--- src/rtl/dcache_store_buffer.sv ---
// In-order store buffer between writeback and the dcache write port, with a load-overlap check.
// Optional STORE_FWD_CHECK_EN: per-entry 8-byte block compare; otherwise any pending store blocks loads.
module dcache_store_buffer #(
  parameter int unsigned DEPTH  = 4,
  parameter int unsigned ADDR_W = 32,
  parameter int unsigned DATA_W = 64
) (
  input  logic                     clk,
  input  logic                     reset,
  input  logic                     st_valid,
  output logic                     st_ready,
  input  logic [ADDR_W-1:0]        st_addr,
  input  logic [DATA_W-1:0]        st_data,
  input  logic [1:0]               st_size,
  output logic                     wr_req_valid,
  input  logic                     wr_req_ready,
  output logic [ADDR_W-1:0]        wr_req_address,
  output logic [DATA_W-1:0]        wr_req_data,
  output logic [1:0]               wr_size_out,
  input  logic [ADDR_W-1:0]        ld_addr,
  input  logic [1:0]               ld_size,
  output logic                     ld_conflict,
  output logic                     sb_empty,
  output logic [$clog2(DEPTH):0]   sb_count
);

  localparam int unsigned PTR_W = $clog2(DEPTH);
  localparam int unsigned CNT_W = PTR_W + 1;

  logic [ADDR_W-1:0] addr_q [DEPTH];
  logic [DATA_W-1:0] data_q [DEPTH];
  logic [1:0]        size_q [DEPTH];
  logic [DEPTH-1:0]  valid_q;
  logic [PTR_W-1:0]  head_q, head_d, tail_q, tail_d;
  logic [CNT_W-1:0]  count_q, count_d;
  logic              push, pop;

  // st_ready depends only on registered count, never on wr_req_ready
  assign st_ready       = (count_q != CNT_W'(DEPTH));
  assign wr_req_valid   = (count_q != '0);
  assign sb_empty       = (count_q == '0);
  assign sb_count       = count_q;
  assign wr_req_address = addr_q[head_q];
  assign wr_req_data    = data_q[head_q];
  assign wr_size_out    = size_q[head_q];

  assign push = st_valid & st_ready;
  assign pop  = wr_req_valid & wr_req_ready;

  always_comb begin
    head_d  = head_q;
    tail_d  = tail_q;
    count_d = count_q;
    if (push) tail_d = tail_q + PTR_W'(1);
    if (pop)  head_d = head_q + PTR_W'(1);
    unique case ({push, pop})
      2'b10:   count_d = count_q + CNT_W'(1);
      2'b01:   count_d = count_q - CNT_W'(1);
      default: count_d = count_q;
    endcase
  end

  always_ff @(posedge clk) begin
    if (!reset) begin
      head_q  <= '0;
      tail_q  <= '0;
      count_q <= '0;
      valid_q <= '0;
    end else begin
      head_q  <= head_d;
      tail_q  <= tail_d;
      count_q <= count_d;
      if (pop)  valid_q[head_q] <= 1'b0;
      if (push) valid_q[tail_q] <= 1'b1;
    end
  end

  // Payload storage needs no reset; the valid bits and count qualify it
  always_ff @(posedge clk) begin
    if (reset && push) begin
      addr_q[tail_q] <= st_addr;
      data_q[tail_q] <= st_data;
      size_q[tail_q] <= st_size;
    end
  end

`ifdef STORE_FWD_CHECK_EN
  localparam int unsigned BLK_W = ADDR_W - 3;

  function automatic logic crosses(input logic [2:0] off, input logic [1:0] size);
    logic [3:0] last;
    last = {1'b0, off} + (4'd1 << size);
    return last > 4'd8;
  endfunction

  // Block sets are {blk} or {blk, blk+1}; blk+1 wraps at the top of the address space
  function automatic logic overlap(input logic [ADDR_W-1:0] sa, input logic [1:0] ss,
                                   input logic [ADDR_W-1:0] la, input logic [1:0] ls);
    logic [BLK_W-1:0] sb, lb;
    logic             sc, lc;
    sb = sa[ADDR_W-1:3];
    lb = la[ADDR_W-1:3];
    sc = crosses(sa[2:0], ss);
    lc = crosses(la[2:0], ls);
    return (sb == lb) || (sc && ((sb + BLK_W'(1)) == lb)) || (lc && (sb == (lb + BLK_W'(1))));
  endfunction

  always_comb begin
    ld_conflict = 1'b0;
    for (int i = 0; i < DEPTH; i++) begin
      if (valid_q[i] && overlap(addr_q[i], size_q[i], ld_addr, ld_size)) ld_conflict = 1'b1;
    end
  end
`else
  logic unused_ld;
  assign unused_ld   = ^{ld_addr, ld_size, valid_q};
  assign ld_conflict = ~sb_empty;
`endif

endmodule

--- config.mk ---
export PLATFORM = asap7
export DESIGN_NAME = dcache_store_buffer
export DESIGN_NICKNAME = d
export VERILOG_FILES = /design/src/rtl/dcache_store_buffer.sv
export SDC_FILE = /design/constraint.sdc
export NUM_CORES = 1
export LEC_CHECK = 0
export BUFFER_PORTS_ARGS = -buffer_cell BUFx4_ASAP7_75t_R
export CORE_MARGIN = 2
export CORE_UTILIZATION = 30
export CORNER = WC
export CTS_BUF_LIST = BUFx8_ASAP7_75t_R
export CTS_CLUSTER_DIAMETER = 20
export DETAILED_ROUTE_END_ITERATION = 8
export PLACE_DENSITY = 0.47
export SETUP_SLACK_MARGIN = 50.0
export SLEW_MARGIN = 10
export SYNTH_ARGS = -nofsm -noshare
export SYNTH_HDL_FRONTEND = slang
export SYNTH_SLANG_ARGS = --single-unit
--- constraint.sdc ---
# times in ps, capacitances in fF
create_clock -name clk -period 510 [get_ports clk]
set_input_delay 51 -clock clk [delete_from_list [all_inputs] [get_ports clk]]
set_output_delay 51 -clock clk [all_outputs]
set_load 5 [all_outputs]
==> results.txt <==
The tools report the leakage power as 4.423 µW. The via count of the first global-routing pass is 18.71k, and the standard cell core area is 875.7 µm². The run gives 0 as the count of antenna diodes in the layout.

Yosys synthesis warning count: 1. The detailed router finished its first iteration with 453 violations. The run gives 109 as the row count. The root buffer cell is BUFx8_ASAP7_75t_R.

For this run, design rule violations remaining after detail routing come to 0. The final critical-path setup slack came out at -35.48 ps. Among all flip-flop cells after synthesis, the most frequent one is DFFHQNx1_ASAP7_75t_R.

The minimum clock period after layout is 545.5 ps, and the power consumption is 2911 µW. Synthesis handed over a netlist of 2193 instances. The share of synthesized area in the top cell type comes to 43.81%. At the end of the flow, the number of nets in the layout was 2730. The flow ran to the end, but the final reports show violations. The tools report the pin count of the biggest net entering global routing as 51.

AO21x1_ASAP7_75t_R is the most common cell in the netlist. The fraction of layout instances using a drive strength above 1 came out at 29.24%. The run gives 0 as the count of antenna-violating nets left after detailed routing.

The largest total area in the synthesized netlist belongs to DFFHQNx1_ASAP7_75t_R. The average size of a mapped cell is 0.1217 µm². The total detailed-routing wirelength was 7465 µm; the maximum root-to-sink buffer count was 3. For the required time at the worst-slack endpoint, the log shows 459 ps. The share of async-settable or async-resettable flops after synthesis is 0%. The area growth from synthesis to layout is 25.28%.

The mean routed wirelength per cell came out at 2.571 µm. For the number of hold-slack violations in the final timing report, the log shows 0. The total number of vias was 20.08k; the die height was 33.83 µm. Counting every sink on the clock net gives 401. Setup violations remaining at the end of the flow were counted as 98. The worst hold path belongs to the class input port to register.

Number of vias per cell: 6.917. Detailed-placement wirelength estimate: 4239 µm. The effective utilization at floorplan came out at 30.48%.

The first global-routing pass estimated 10920 µm of wire. The H-tree was split into 2 levels. The worst slew slack as a fraction of its limit is 13.82%. For this design the top-level I/O count stands at 241.

Dividing the final minimum period by the clock period gives 107.0%. The logs give 0.5475 for the final estimated routing congestion in global placement and 0 for the final-report max-slew violation count. From left edge to right edge, the die measures 33.83 µm.

Summed over all layers, the global routing overflow is 0. Synthesis produced a netlist with a net count of 2329. The count of state elements after synthesis came out at 401. On the final layout, the worst clock skew is 8.600 ps.

Across the run, the number of max-cap violations was 0. For this run, the detailed router's first-pass iteration total came to 6. The number of clock buffers inserted by TritonCTS is 53, and the global routing usage summed across all routing layers is 7.533%.

Kind of start point of the critical path: a register. At the pin with the least slew margin, the transition time is 275.8 ps. Ranked by total cell area, the synthesized netlist is headed by DFFHQNx1_ASAP7_75t_R (44%), AO21x1_ASAP7_75t_R (18%), NOR2x1_ASAP7_75t_R (9.7%).

The tools report the post-synthesis cell type count as 25. The share of the Yosys chip area taken by registers is 43.81%. Setup repair after global routing could not meet its margin everywhere. The final reports fail on setup timing. The count of buffers from port buffering was 206. IR analysis of the VDD net gives a maximum drop of 0.002156 V. The setup check on the worst reg-to-reg path leaves a slack of 74 ps. Hold is met by 9.910 ps. The tools report the clock insertion delay at the later pin of the skew report as 125 ps.

Clock-pin slew was measured on the worst setup and hold paths at 22 ps. Data on the critical path arrives at its endpoint at 494 ps. Floorplan die area: 1144 µm².

Static timing analysis puts the maximum clock frequency at 1833 MHz. After synthesis the cells add up to 266.9 µm². The commonest cells after synthesis are AO21x1_ASAP7_75t_R (561), DFFHQNx1_ASAP7_75t_R (401), INVx1_ASAP7_75t_R (303).

Of all nets on the critical path, the largest fanout is 8. After filler insertion, the fill cell instance count of the layout stands at 4249. TritonCTS built the clock tree. The type of the worst setup path was register to output port.

Kind of end point of the critical path: an output port. The total power per unit cell area works out to 8704 nW/µm².
cells by family (layout without fill, tap and decap cells):
logic type	after synthesis	after routing	synth area share [%]
compound gates	797	797	28.53
buf+inv	480	917	10.63
flops	401	401	43.81
xor+xnor	3	3	0.1802
simple gates	512	512	16.85
cells in the final DEF, fill, tap and decap left out, types with 12 or more instances in the layout:
| cell | instances |
|---|---|
| BUFx12f_ASAP7_75t_R | 42 |
| AO21x2_ASAP7_75t_R | 33 |
| BUFx3_ASAP7_75t_R | 17 |
| BUFx4_ASAP7_75t_R | 109 |
| NAND2x2_ASAP7_75t_R | 13 |
| BUFx8_ASAP7_75t_R | 70 |
| DFFHQNx1_ASAP7_75t_R | 398 |
| AND3x1_ASAP7_75t_R | 101 |
| OA211x2_ASAP7_75t_R | 102 |
| INVx1_ASAP7_75t_R | 316 |
| BUFx6f_ASAP7_75t_R | 127 |
| BUFx4f_ASAP7_75t_R | 12 |
| AOI21x1_ASAP7_75t_R | 99 |
| AO21x1_ASAP7_75t_R | 557 |
| NAND2x1_ASAP7_75t_R | 89 |
| BUFx2_ASAP7_75t_R | 207 |
| NOR2x1_ASAP7_75t_R | 295 |
repair_timing:
action                                  4_1_cts  5_1_grt
gates resized for setup                     281      113
pin swaps                                    30       33
setup buffers                                12        0
hold buffers                                200        0
cloned                                       24       12
endpoints found under the setup margin      101      199
endpoints found under the hold margin       401        0
per-layer routing:
| metal | wire, µm | up-vias | track usage (%) |
|---|---|---|---|
| M3 | 3518 | 955 | 15.09 |
| M5 | 244 | 5 | 1.791 |
| M4 | 553 | 210 | 1.970 |
| M1 | - | 7941 | - |
| M6 | 7 | 2 | 0 |
| M7 | 0 | - | 0 |
| M2 | 3140 | 10970 | 17.75 |
final timing paths:
path                                 start                 endpoint  depth (start not counted)
hold reg to reg    data_q[2][26]$_DFFE_PP_  data_q[2][26]$_DFFE_PP_                          2
setup / recovery                  register          wr_req_data[63]                          6
setup reg to reg  sb_count[0]$_SDFFE_PN0P_  data_q[1][26]$_DFFE_PP_                          5
hold / removal                       reset   head_q[0]$_SDFFE_PN0P_                          3
state kept, by name, summed over array words and instances, names as in the netlist, named ones only:
name and count:
tail_q 2, size_q 8, head_q 2, addr_q 128
data_q 256, sb_count 3
critical path, cell delays in order (launching register included):
cell and delay (ps):
DFFHQNx3_ASAP7_75t_R 118, BUFx6f_ASAP7_75t_R 45, BUFx12f_ASAP7_75t_R 33, BUFx12f_ASAP7_75t_R 34, OA211x2_ASAP7_75t_R 48, AO21x2_ASAP7_75t_R 47
BUFx6f_ASAP7_75t_R 33
area by class of cell:
cell class / instances / area (µm²) / share of cell area, %
clock inverter: 21 / 1.021 / 0.3052
multi-input combinational: 1312 / 122.5 / 36.64
tap: 273 / 7.961 / 2.381
sequential: 401 / 117.0 / 34.99
timing repair buffer: 523 / 60.24 / 18.02
clock buffer: 70 / 12.25 / 3.662
inverter: 303 / 13.38 / 4.002
metrics by stage:
step	setup slack (ps)	utilization, %	std cells	TNS, ps	cell area, µm²
final	-35.48	38.19	2903	-2555	334.4
after global routing	-61.05	38.19	2903	-4853	334.4
after CTS	-55.53	37.57	2891	-3927	329.0
after detailed placement	51.48	32.93	2564	0	288.4
after global placement	53.67	32.93	2564	0	288.4
after floorplan	106.0	-	2193	0	266.9
where the power goes:
| group | switching, µW | internal (µW) | total [µW] |
|---|---|---|---|
| combinational | 404 | 517 | 924 |
| clock | 267 | 368 | 635 |
| sequential | 183 | 1170 | 1350 |
| total | 854 | 2050 | 2910 |
Power figures use the tool's default switching activity.
